File: src/rtl/airi5c_fpu_result_collector_pkg.sv
// Shared FPU definitions for the result collector slice.
//   - Indices of the attached FPU units, as positions in the unit vectors.
//   - Bit positions in the 5-bit exception flag vector {NV,DZ,OF,UF,NX}.
//   - State encoding of the result collector FSM.
package airi5c_fpu_result_collector_pkg;

    localparam int unsigned RESULT_W = 32;
    localparam int unsigned FLAG_W   = 5;

    // Position of each unit in unit_sel / unit_ready / unit_result / unit_flags
    localparam int unsigned UNIT_ITOF   = 0;
    localparam int unsigned UNIT_FTOI   = 1;
    localparam int unsigned UNIT_ADDSUB = 2;
    localparam int unsigned UNIT_MULDIV = 3;

    // Exception flag bit positions
    localparam int unsigned FLAG_NV = 4;
    localparam int unsigned FLAG_DZ = 3;
    localparam int unsigned FLAG_OF = 2;
    localparam int unsigned FLAG_UF = 1;
    localparam int unsigned FLAG_NX = 0;

    typedef enum logic [1:0] {
        IDLE = 2'd0,
        WAIT = 2'd1,
        HOLD = 2'd2
    } state_t;

endpackage

File: src/rtl/airi5c_onehot_mux.sv
// One-hot selection of a result word and its exception flags from the
// concatenated per-unit vectors.
// Ports:
//   sel      in  N_UNITS          one-hot unit select (all-zero selects 0)
//   results  in  32*N_UNITS       unit i at [32i+31:32i]
//   flags    in  5*N_UNITS        unit i at [5i+4:5i]
//   result   out 32               selected result
//   flag     out 5                selected flags
module airi5c_onehot_mux
    import airi5c_fpu_result_collector_pkg::*;
#(
    parameter int N_UNITS = 4
) (
    input  logic [N_UNITS-1:0]          sel,
    input  logic [RESULT_W*N_UNITS-1:0] results,
    input  logic [FLAG_W*N_UNITS-1:0]   flags,
    output logic [RESULT_W-1:0]         result,
    output logic [FLAG_W-1:0]           flag
);

    // AND-OR structure: with a one-hot select no priority chain is needed.
    always_comb begin
        // NOTE: every always_comb output gets a default first so no path
        // leaves it unassigned, which would infer a latch.
        result = '0;
        flag   = '0;
        for (int i = 0; i < N_UNITS; i++) begin
            result = result | ({RESULT_W{sel[i]}} & results[RESULT_W*i +: RESULT_W]);
            flag   = flag   | ({FLAG_W{sel[i]}}   & flags[FLAG_W*i +: FLAG_W]);
        end
    end

endmodule

File: src/rtl/airi5c_fpu_result_collector.sv
// Tracks one outstanding FPU operation, captures the result/flags of the
// issued unit when it pulses ready, and holds the result until the core
// acknowledges it. Also keeps the sticky fflags register and a watchdog
// that aborts an operation whose unit never responds.
// Ports:
//   clk, n_reset       clock, asynchronous active-low reset
//   kill               flush the current operation (highest priority)
//   load, unit_sel     new operation and its one-hot target unit
//   unit_ready         per-unit one-cycle ready pulses
//   unit_result        per-unit 32-bit results, unit i at [32i+31:32i]
//   unit_flags         per-unit flags {NV,DZ,OF,UF,NX}, unit i at [5i+4:5i]
//   ack                core consumes the held result
//   fflags_we/_wdata   CSR write to fflags
//   result             held result (0 after a watchdog abort)
//   result_valid       result holds a valid value
//   busy               operation in flight or result not yet consumed
//   fflags             sticky accumulated flags
//   timeout_err        one-cycle pulse on watchdog abort
module airi5c_fpu_result_collector
    import airi5c_fpu_result_collector_pkg::*;
#(
    parameter int N_UNITS = 4,
    parameter int TIMEOUT = 64   // 2..255
) (
    input  logic                        clk,
    input  logic                        n_reset,
    input  logic                        kill,
    input  logic                        load,
    input  logic [N_UNITS-1:0]          unit_sel,
    input  logic [N_UNITS-1:0]          unit_ready,
    input  logic [RESULT_W*N_UNITS-1:0] unit_result,
    input  logic [FLAG_W*N_UNITS-1:0]   unit_flags,
    input  logic                        ack,
    input  logic                        fflags_we,
    input  logic [FLAG_W-1:0]           fflags_wdata,
    output logic [RESULT_W-1:0]         result,
    output logic                        result_valid,
    output logic                        busy,
    output logic [FLAG_W-1:0]           fflags,
    output logic                        timeout_err
);

    localparam logic [7:0] LAST_COUNT = 8'(TIMEOUT - 1);

    state_t               state, state_next;
    logic [N_UNITS-1:0]   sel_reg, sel_next;
    logic [7:0]           counter, counter_next;
    logic [RESULT_W-1:0]  result_next;
    logic                 valid_next, busy_next, timeout_next;
    logic [FLAG_W-1:0]    fflags_next, captured_flags;

    logic [N_UNITS-1:0]   lowest_sel;
    logic                 new_op, ready_hit;
    logic [RESULT_W-1:0]  mux_result;
    logic [FLAG_W-1:0]    mux_flags;

    // Two's-complement trick isolates the lowest set bit of unit_sel, so a
    // malformed multi-hot select still targets exactly one unit.
    assign lowest_sel = unit_sel & (~unit_sel + {{(N_UNITS-1){1'b0}}, 1'b1});
    assign new_op     = load && (unit_sel != '0);
    assign ready_hit  = (unit_ready & sel_reg) != '0;

    airi5c_onehot_mux #(.N_UNITS(N_UNITS)) u_mux (
        .sel     (sel_reg),
        .results (unit_result),
        .flags   (unit_flags),
        .result  (mux_result),
        .flag    (mux_flags)
    );

    always_comb begin
        state_next     = state;
        sel_next       = sel_reg;
        counter_next   = counter;
        result_next    = result;
        valid_next     = result_valid;
        timeout_next   = 1'b0;
        captured_flags = '0;

        if (kill) begin
            // A coincident ready is dropped: captured_flags stays zero.
            state_next   = IDLE;
            valid_next   = 1'b0;
            counter_next = '0;
        end else begin
            unique case (state)
                IDLE: begin
                    if (new_op) begin
                        state_next   = WAIT;
                        sel_next     = lowest_sel;
                        counter_next = '0;
                    end
                end
                WAIT: begin
                    counter_next = counter + 8'd1;
                    if (ready_hit) begin
                        result_next    = mux_result;
                        captured_flags = mux_flags;
                        valid_next     = 1'b1;
                        state_next     = HOLD;
                    end else if (counter == LAST_COUNT) begin
                        result_next  = '0;
                        valid_next   = 1'b1;
                        timeout_next = 1'b1;
                        state_next   = HOLD;
                    end
                end
                HOLD: begin
                    if (ack) begin
                        valid_next = 1'b0;
                        if (new_op) begin
                            state_next   = WAIT;
                            sel_next     = lowest_sel;
                            counter_next = '0;
                        end else begin
                            state_next = IDLE;
                        end
                    end
                end
                default: state_next = IDLE;
            endcase
        end

        // A CSR write merges with flags captured in the same cycle.
        fflags_next = (fflags_we ? fflags_wdata : fflags) | captured_flags;
        busy_next   = (state_next != IDLE);
    end

    always_ff @(posedge clk or negedge n_reset) begin
        if (!n_reset) begin
            state        <= IDLE;
            sel_reg      <= '0;
            counter      <= '0;
            result       <= '0;
            result_valid <= 1'b0;
            busy         <= 1'b0;
            fflags       <= '0;
            timeout_err  <= 1'b0;
        end else begin
            // NOTE: non-blocking assignments make every register update from
            // the pre-edge values, independent of statement order.
            state        <= state_next;
            sel_reg      <= sel_next;
            counter      <= counter_next;
            result       <= result_next;
            result_valid <= valid_next;
            busy         <= busy_next;
            fflags       <= fflags_next;
            timeout_err  <= timeout_next;
        end
    end

endmodule

File: config.mk
export PLATFORM = ihp-sg13g2
export DESIGN_NAME = airi5c_fpu_result_collector
export DESIGN_NICKNAME = d
export VERILOG_FILES = /design/src/rtl/airi5c_fpu_result_collector_pkg.sv /design/src/rtl/airi5c_onehot_mux.sv /design/src/rtl/airi5c_fpu_result_collector.sv
export SDC_FILE = /design/constraint.sdc
export NUM_CORES = 1
export LEC_CHECK = 0
export CAP_MARGIN = 20
export CORE_AREA = 20 20 141 144
export DETAILED_ROUTE_END_ITERATION = 16
export DIE_AREA = 0 0 161 164
export DONT_BUFFER_PORTS = 1
export MAX_ROUTING_LAYER = Metal4
export SYNTH_ARGS = -nofsm -noshare
export SYNTH_HDL_FRONTEND = slang
export SYNTH_SLANG_ARGS = --single-unit
export TNS_END_PERCENT = 1
File: constraint.sdc
create_clock -name clk -period 2 [get_ports clk]
set_input_delay 0.2 -clock clk [delete_from_list [all_inputs] [get_ports clk]]
set_output_delay 0.2 -clock clk [all_outputs]
set_load 0.1 [all_outputs]
==> results.ini, run 1 <==
[placement]
post_dp_cell_area_um2 = 5680
globalplace.congestion = 0.826
dpl.hpwl_um = 13500
pre_cts_ws_ns = 0.524
portBuffers = 0

[sta]
fin_setup_tns_ns = 0
finalHoldViolCount = 0
drv_fanout = 0
slew_violations = 0
timing.final.crit_share = 0.742
fmax_ghz = 0.674
final-setup-viol-count = 0
finalCriticalPeriod_ns = 1.48
fin_worst_skew_ns = 0.00400
rsz0062_at_grt = false
slew_headroom = 0.764
setup_ws_ns = 0.516
tightest_slew_ns = 0.592

[finish]
drive_gt1_frac = 0.0319
layout.nets = 575
diodes = 0
postLayoutCoreUtil = 0.402
final_cell_area_um2 = 5860
largest_reg_flops = 32
layout_common_cells = a22oi_1 (76), dfrbpq_1 (54), o21ai_1 (44)
syn_to_final_growth_pct = 3.16
reg_top3 = result: 32 flops, counter: 8 flops, fflags: 5 flops
final_common_cell = a22oi_1
regMostFlops = result

[clock_network]
cts_tree = done
cts.sinks = 54
cts_buffers = 9
cts_root_buf = buf_4
clock_latency_ns = 0.23
path_clk_slew_ns = 0.05
clockBufferDepth = 2
cts_max_level = 3
cts_resized = 0

[global_routing]
grt_first_pass_wirelength_um = 23100
grt_max_degree = 55
grt_pass1_vias = 2961
grt_overflow = 0
grtUsageTotal = 0.112
use_metal2 = 0.193
grt.metal3_usage = 0.134
grt_busiest_layer = Metal2
antenna_found_initial = 0
use_metal4 = 0

[power]
netSwitchingFraction = 0.451
vdd.ir_drop.worst_uv = 8510
power_switching_mw = 1.95
leakagePower_nw = 568
seqPwrFrac = 0.753
p_per_area_nw_per_um2 = 738
power_frac_comb = 0.152
p_clk_frac = 0.095
p_int_mw = 2.37

[logic_synthesis]
yosysWarnings = 1
seq_area_frac_synth = 0.466
synth_top_area_frac = 0.466
ys_types = 28
synthesis.area_um2 = 5680
synthMuxAreaShare = 0.00959
synthTopCellsByArea = dfrbpq_1 (47%), a22oi_1 (15%), o21ai_1 (7.0%)
synth-seq-cells = 54
yosys.area.top_type = dfrbpq_1
synth_compound_area_frac = 0.245
synth-xor-area-share = 0.00256
yosys.area_share.simple = 0.195
avgSynthCellArea_um2 = 14.7
syn-num-nets = 554
synth_comb_area_leader = compound AO/OA/AOI/OAI gates
netlist_instances = 387

[floorplan]
taps = 0
ioPinCount = 207
die_h_um = 164
row_count = 32
die_w_um = 161
die-area_um2 = 26400
initial_core_util = 0.390
core_um2 = 14600

[setup_path]
crit_path_end_kind = flop
slowest_stage = nor2_1
cp.buffers_inverters = 2
cpPeakStageDelay_ns = 0.30
cp.depth = 6
critPathLaunchType = flop
worstPathMaxFanout = 8
crit_chain = nand2b_1 -> nor2_1 -> buf_1 -> buf_1 -> nand3_1 -> o21ai_1
crit_required_ns = 2.11
path_class = reg -> reg
crit_family = simple AND/OR/NAND/NOR gates
crit_arrival_ns = 1.59
r2r_cells = 6
path_common_cell = buf_1

[drt]
drtIter0Drc = 240
drc = 0
wl_um = 16600
dr.pass1.iters = 4
vias_per_cell = 7.35
ant_nets = 0
num_vias = 2998
wl_per_cell_um = 40.7

[run_status]
status = completed

[min_path]
holdPathStages = 1
hold_class = in -> reg

[run]
maxCapViolCount = 0

synthesized netlist by cell type:
library cell	number
a21o_1	1
a21oi_1	14
a21oi_2	1
a221oi_1	1
a22oi_1	76
and2_1	7
and3_1	3
and4_1	1
buf_1	22
buf_2	3
buf_8	3
dfrbpq_1	54
inv_1	38
mux2_1	3
nand2_1	39
nand2b_1	15
nand2b_2	1
nand3_1	37
nand4_1	1
nor2_1	6
nor2b_1	5
nor3_1	7
nor4_1	1
nor4_2	1
o21ai_1	44
or2_1	1
or4_1	1
xnor2_1	1
per-stage QoR:
stage / cells / hold WS, ns / total power, mW
3_5_place_dp: 395 / 0.262 / 3.94
5_1_grt: 408 / 0.000613 / 4.50
4_1_cts: 406 / 0.00436 / 4.35
6_report: 408 / 0.0178 / 4.32
2_1_floorplan: 387 / 0.265 / 3.67
3_3_place_gp: 395 / 0.260 / 3.92
power by group through the flow:
stage / clock network [mW] / logic, mW / registers [mW]
CTS: 0.427 / 0.654 / 3.27
detailed placement: 0 / 0.651 / 3.29
global placement: 0 / 0.633 / 3.29
global route: 0.457 / 0.746 / 3.29
floorplan: 0 / 0.517 / 3.16
finish: 0.410 / 0.658 / 3.25
area by class of cell:
cell class / instances / area [um2]
repair buffers: 38 / 296
multi-input cells: 267 / 2570
flip-flops and latches: 54 / 2650
clock buffers: 9 / 131
clock inverters: 2 / 10.9
inverters: 38 / 207
fillers: 901 / 8710
repair_timing:
item	in CTS	in global routing
endpoints found under the hold margin	0	6
hold buffers	0	2
setup buffers	0	0
path summary, 6_finish.rpt:
check                                        from                      to  slack (ns)
min in group asynchronous                 n_reset     fflags[3]$_DFF_PN0_        0.07
max in group asynchronous                 n_reset  result[20]$_DFFE_PN0P_        1.89
setup reg to reg               state[0]$_DFF_PN0_   result[6]$_DFFE_PN0P_        0.52
setup / recovery               state[0]$_DFF_PN0_   result[6]$_DFFE_PN0P_        0.52
hold reg to reg            counter[5]$_DFFE_PN0P_  counter[5]$_DFFE_PN0P_        0.31
hold / removal                               kill  counter[0]$_DFFE_PN0P_        0.02
layer usage:
metal / vias to the layer above / routed length (um) / share of wire
Metal1: 1475 / - / -
Metal2: 1430 / 8210 / 0.49
Metal3: 93 / 7870 / 0.47
Metal4: 0 / 520 / 0.031
Metal5: - / 0 / 0
cells by family (layout without fill, tap and decap cells):
logic type	Yosys count	count (layout)
xor+xnor	1	1
flops	54	54
compound gates	137	137
simple gates	126	126
buf+inv	66	87
mux	3	3
Power figures use the tool's default switching activity.
==> run 2, diff against run 1 <==
ABC_AREA = 1   (was not set)
CORE_AREA = 20 20 147 150   (was 20 20 141 144)
DIE_AREA = 0 0 167 170   (was 0 0 161 164)
clock period = 1.25 ns   (was 2 ns; I/O delays follow)
==> run 2 against run 1 <==
  * The flow now finishes with violations (negative hold slack)
  * Core utilization up 3.8 points
  * First-iteration DRC count is 28% lower
  * Register-to-register slack got worse by 0.41 ns
  * Largest cell class is now multi-input gates
==> results.ini, run 2 <==
[logic_synthesis]
yosysMostFrequentCell = nand2_1
synth_common_cells = nand2_1 (193), nand2_2 (65), dfrbpq_1 (54)
synth-xor-area-share = 0
seq_area_frac_synth = 0.421
yosysWarnings = 1
synthMuxAreaShare = 0
netlist_instances = 477
yosys.area.top_type = dfrbpq_1
synth_top_area_frac = 0.421
synth_comb_area_leader = simple AND/OR/NAND/NOR gates
synthesis.area_um2 = 6280
synth_ff_type = dfrbpq_1
ys_types = 21
yosys.area_share.simple = 0.451
avgSynthCellArea_um2 = 13.2
synthTopCellsByArea = dfrbpq_1 (42%), nand2_1 (22%), nand2_2 (11%)
synth_compound_area_frac = 0.0549
synth-seq-cells = 54
syn-num-nets = 644

[setup_path]
path_common_cell = nand2_2
critPathLaunchType = flop
crit_chain = nand2_2 -> nor3_2 -> nand4_1 -> nand2_2 -> nand2_2 -> buf_2 -> nand2_2 -> nand2_2
cpPeakStageDelay_ns = 0.20
slowest_stage = dfrbpq_1
crit_family = simple AND/OR/NAND/NOR gates
cp.buffers_inverters = 1
path_class = reg -> reg
crit_required_ns = 1.38
crit_arrival_ns = 1.27
worstPathMaxFanout = 7
crit_path_end_kind = flop

[clock_network]
path_clk_slew_ns = 0.06
cts_buffers = 9
cts.sinks = 54
cts_root_buf = buf_4
clockBufferDepth = 2
cts_tree = done
cts_max_level = 3
clock_latency_ns = 0.24
cts_setup_buffers = 0

[sta]
slew_headroom = 0.824
finalCriticalPeriod_ns = 1.14
slew_violations = 0
fin_worst_skew_ns = 0.00819
drv_fanout = 0
hold_slack_ns = -0.00869
finalHoldViolCount = 26
rsz0062_at_grt = true
setup_ws_ns = 0.110
final-setup-viol-count = 0
tightest_slew_ns = 0.441
timing.final.crit_share = 0.912
fmax_ghz = 0.877

[finish]
layout_common_cells = nand2_1 (193), nand2_2 (65), dfrbpq_1 (54)
layout.nets = 717
largest_reg_flops = 32
final_common_cell = nand2_1
postLayoutCoreUtil = 0.440
drive_gt1_frac = 0.225
regMostFlops = result
syn_to_final_growth_pct = 10.7
fin_cells = 550
reg_top3 = result: 32 flops, counter: 8 flops, fflags: 5 flops
fillCellCount = 977
diodes = 0

[drt]
dr.pass1.iters = 4
drtIter0Drc = 172
drc = 0
num_vias = 3198
vias_per_cell = 5.81
wl_per_cell_um = 30.5
wl_um = 16700
ant_nets = 0

[global_routing]
grt_first_pass_wirelength_um = 23900
grt_overflow = 0
grt_max_degree = 55
antenna_found_initial = 0
grt_pass1_vias = 3376
grtUsageTotal = 0.106

[placement]
dpl.hpwl_um = 13900
dp_cells = 528
globalplace.congestion = 0.803
portBuffers = 0
pre_cts_ws_ns = 0.0475

[run_status]
violations = negative hold slack
status = finished with violations

[floorplan]
core_um2 = 15800
die-area_um2 = 28400
initial_core_util = 0.397
row_count = 33
die_h_um = 170
die_w_um = 167
ioPinCount = 207
taps = 0

[power]
p_per_area_nw_per_um2 = 1050
leakagePower_nw = 585
vdd.ir_drop.worst_uv = 48800

[min_path]
hold_class = in -> async

[run]
maxCapViolCount = 0

## run 2: changes by cell type in the layout (fill, tap and decap cells not counted), moves of 5 or more
cell           before  now
inv_1              40   27
nand2_1            39  193
dlygate4sd3_1       2   11
buf_2               1   37
and2_1              7    0
o21ai_1            44   29
nor2_1              6   14
nand3_1            37    5
nand2b_1           15    8
nand2_2             0   65
a21oi_1            14    9
nand4_1             1   34
a22oi_1            76    0
## run 2: repair_timing
| item | CTS | global route |
|---|---|---|
| endpoints found under the hold margin | 3 | 7 |
| setup endpoints to repair | 0 | 24 |
| hold buffers | 3 | 8 |
| gates resized for setup | 0 | 7 |
## run 2: metrics by stage
stage          setup TNS, ns  area, um2  total power, mW
2_1_floorplan              0       6280             5.99
3_3_place_gp               0       6610             6.62
3_5_place_dp               0       6610             6.66
4_1_cts                    0       6800             7.31
5_1_grt              -0.0176       6960             7.57
6_report                   0       6960             7.29
## run 2: layout make-up
cell class,count,area [um2],area share
flip-flops and latches,54,2650,0.380
clock inverters,2,10.9,0.00156
repair buffers,86,820,0.118
multi-input cells,370,3180,0.457
clock buffers,9,131,0.0188
inverters,29,169,0.0243
## run 2: layer usage
layer	global-route usage	routed length, um	up-vias
Metal5	-	0	-
Metal2	0.174	8220	1423
Metal3	0.136	8190	75
Metal1	-	-	1700
Metal4	0	340	0
## run 2: final timing paths
path	endpoint	slack [ns]	startpoint	cells after the start
setup / recovery	result[11]$_DFFE_PN0P_	0.11	counter[0]$_DFFE_PN0P_	8
hold / removal	fflags[3]$_DFF_PN0_	-0.009	n_reset	0
setup reg to reg	result[11]$_DFFE_PN0P_	0.11	counter[0]$_DFFE_PN0P_	8
hold reg to reg	result_valid$_DFFE_PN0P_	0.29	result_valid$_DFFE_PN0P_	2
max in group asynchronous	timeout_err$_DFF_PN0_	0.76	n_reset	1
min in group clk	fflags[2]$_DFF_PN0_	0.02	fflags_we	2
## run 2: logic make-up (layout without fill, tap and decap cells)
| group | after synthesis | in the layout |
|---|---|---|
| compound gates | 38 | 38 |
| flops | 54 | 54 |
| simple gates | 332 | 332 |
| buf+inv | 53 | 126 |
## run 2: report_power, final
part           switching (mW)  internal, mW
Combinational            2.55         0.717
Sequential              0.256          3.11
Clock                   0.380         0.271
==> run 3, diff against run 2 <==
CORE_AREA = 20 20 127 173   (was 20 20 147 150)
DIE_AREA = 0 0 147 193   (was 0 0 167 170)
==> run 3 against run 2 <==
  * The run now ends clean
  * Core utilization increased by 0.22 points
  * Routed wire length increased by 1.9%
  * Maximum frequency increased by 0.31%
  * Register-to-register slack about the same
  * Via count increased by 0.13%
  * Largest cell class unchanged
  * Highest routed layer unchanged
==> results.ini, run 3 (synthesis gave the netlist of run 2 again) <==
[setup_path]
cpPeakStageDelay_ns = 0.19
crit_start = state[0]$_DFF_PN0_
crit_chain = inv_1 -> nor2_2 -> inv_2 -> nor2_2 -> inv_2 -> nor2_1 -> buf_4 -> buf_4 -> nand2_1 -> nand2_2
crit_path_end_kind = flop
worstPathMaxFanout = 8
reg2reg_from = state[0]$_DFF_PN0_
crit_required_ns = 1.31
critPathLaunchType = flop
slowest_stage = dfrbpq_1
path_class = reg -> reg
crit_arrival_ns = 1.20

[clock_network]
cts_tree = done
cts.sinks = 54
postCtsHoldBufs = 0
path_clk_slew_ns = 0.03
cts_root_buf = buf_8
cts_buffers = 9
clock_latency_ns = 0.18
cts_max_level = 3
clockBufferDepth = 2

[finish]
layout_common_cells = nand2_1 (193), nand2_2 (65), dfrbpq_1 (54)
fin_cells = 549
final_cell_area_um2 = 6950
syn_to_final_growth_pct = 10.6
fillCellCount = 1015
final_common_cell = nand2_1
largest_reg_flops = 32
layout.nets = 716
postLayoutCoreUtil = 0.442
regMostFlops = result
drive_gt1_frac = 0.230
reg_top3 = result: 32 flops, counter: 8 flops, fflags: 5 flops
diodes = 0

[power]
vdd.ir_drop.worst_uv = 11800
leakagePower_nw = 570
p_per_area_nw_per_um2 = 1090
p_total_mw = 7.59

[placement]
post_dp_cell_area_um2 = 6680
portBuffers = 0
pre_cts_ws_ns = 0.0305
dp_cells = 537
dpl.hpwl_um = 14600
globalplace.congestion = 0.782

[sta]
final-setup-viol-count = 0
hold_slack_ns = 0.0497
fin_worst_skew_ns = 0.00287
finalHoldViolCount = 0
fin_setup_tns_ns = 0
fmax_ghz = 0.880
setup_ws_ns = 0.114
finalCriticalPeriod_ns = 1.14
tightest_slew_ns = 0.453
slew_violations = 0
slew_headroom = 0.819
rsz0062_at_grt = true
timing.final.crit_share = 0.909
drv_fanout = 0

[global_routing]
antenna_found_initial = 0
grt_first_pass_wirelength_um = 25000
grt_pass1_vias = 3334
grt_overflow = 0
grt_max_degree = 55
grtUsageTotal = 0.114

[drt]
dr.pass1.iters = 4
wirelength_metal2_um = 9620
ant_nets = 0
wl_metal3_um = 7140
num_vias = 3202
vias_per_cell = 5.83
drtIter0Drc = 167
drc = 0
wl_metal4_um = 309
wl_um = 17100
wl_per_cell_um = 31.1

[floorplan]
taps = 0
die-area_um2 = 28400
die_h_um = 193
die_w_um = 147
ioPinCount = 207
initial_core_util = 0.400
core_um2 = 15700
row_count = 39

[min_path]
hold_class = in -> async

[run]
maxCapViolCount = 0

[run_status]
status = completed

## run 3: changes by cell type in the layout (fill, tap and decap cells not counted), sizes merged
cell         previous run  this run
buf                    84        94
dlygate4sd3            11         0
## run 3: metal layers
layer | GRT usage | up-vias | part of all wire
Metal5 | - | - | 0
Metal4 | 0 | 0 | 0.018
Metal3 | 0.116 | 70 | 0.42
Metal2 | 0.226 | 1429 | 0.56
Metal1 | - | 1703 | -
## run 3: worst paths after layout
kind	slack, ns	to	depth (start not counted)
min in group clk	0.05	sel_reg[3]$_DFFE_PN0P_	2
worst min register to register	0.29	result_valid$_DFFE_PN0P_	2
max in group asynchronous	1.15	result[30]$_DFFE_PN0P_	0
worst max-delay path	0.11	result[23]$_DFFE_PN0P_	10
worst max register to register	0.11	result[23]$_DFFE_PN0P_	10
worst min-delay path	0.05	result_valid$_DFFE_PN0P_	0
## run 3: area by class of cell
type	count	area, um2	share of cell area
Multi-Input combinational cell	370	3180	0.457
Sequential cell	54	2650	0.381
Timing Repair Buffer	85	733	0.106
Clock buffer	9	212	0.0306
Inverter	29	169	0.0243
Clock inverter	2	10.9	0.00157
## run 3: what timing repair did
action / in CTS / in global routing
setup buffers: 0 / 1
resized for setup: 0 / 8
setup endpoints to repair: 0 / 32
## run 3: power breakdown
group / switching [mW] / internal [mW]
combinational: 2.54 / 0.713
sequential: 0.261 / 3.13
clock: 0.413 / 0.535
## run 3: critical path, delay by kind of cell (launching register included)
family,cells,cell delay (ns)
buffers and inverters,5,0.44
AND/OR/NAND/NOR,5,0.38
flip-flops,1,0.19
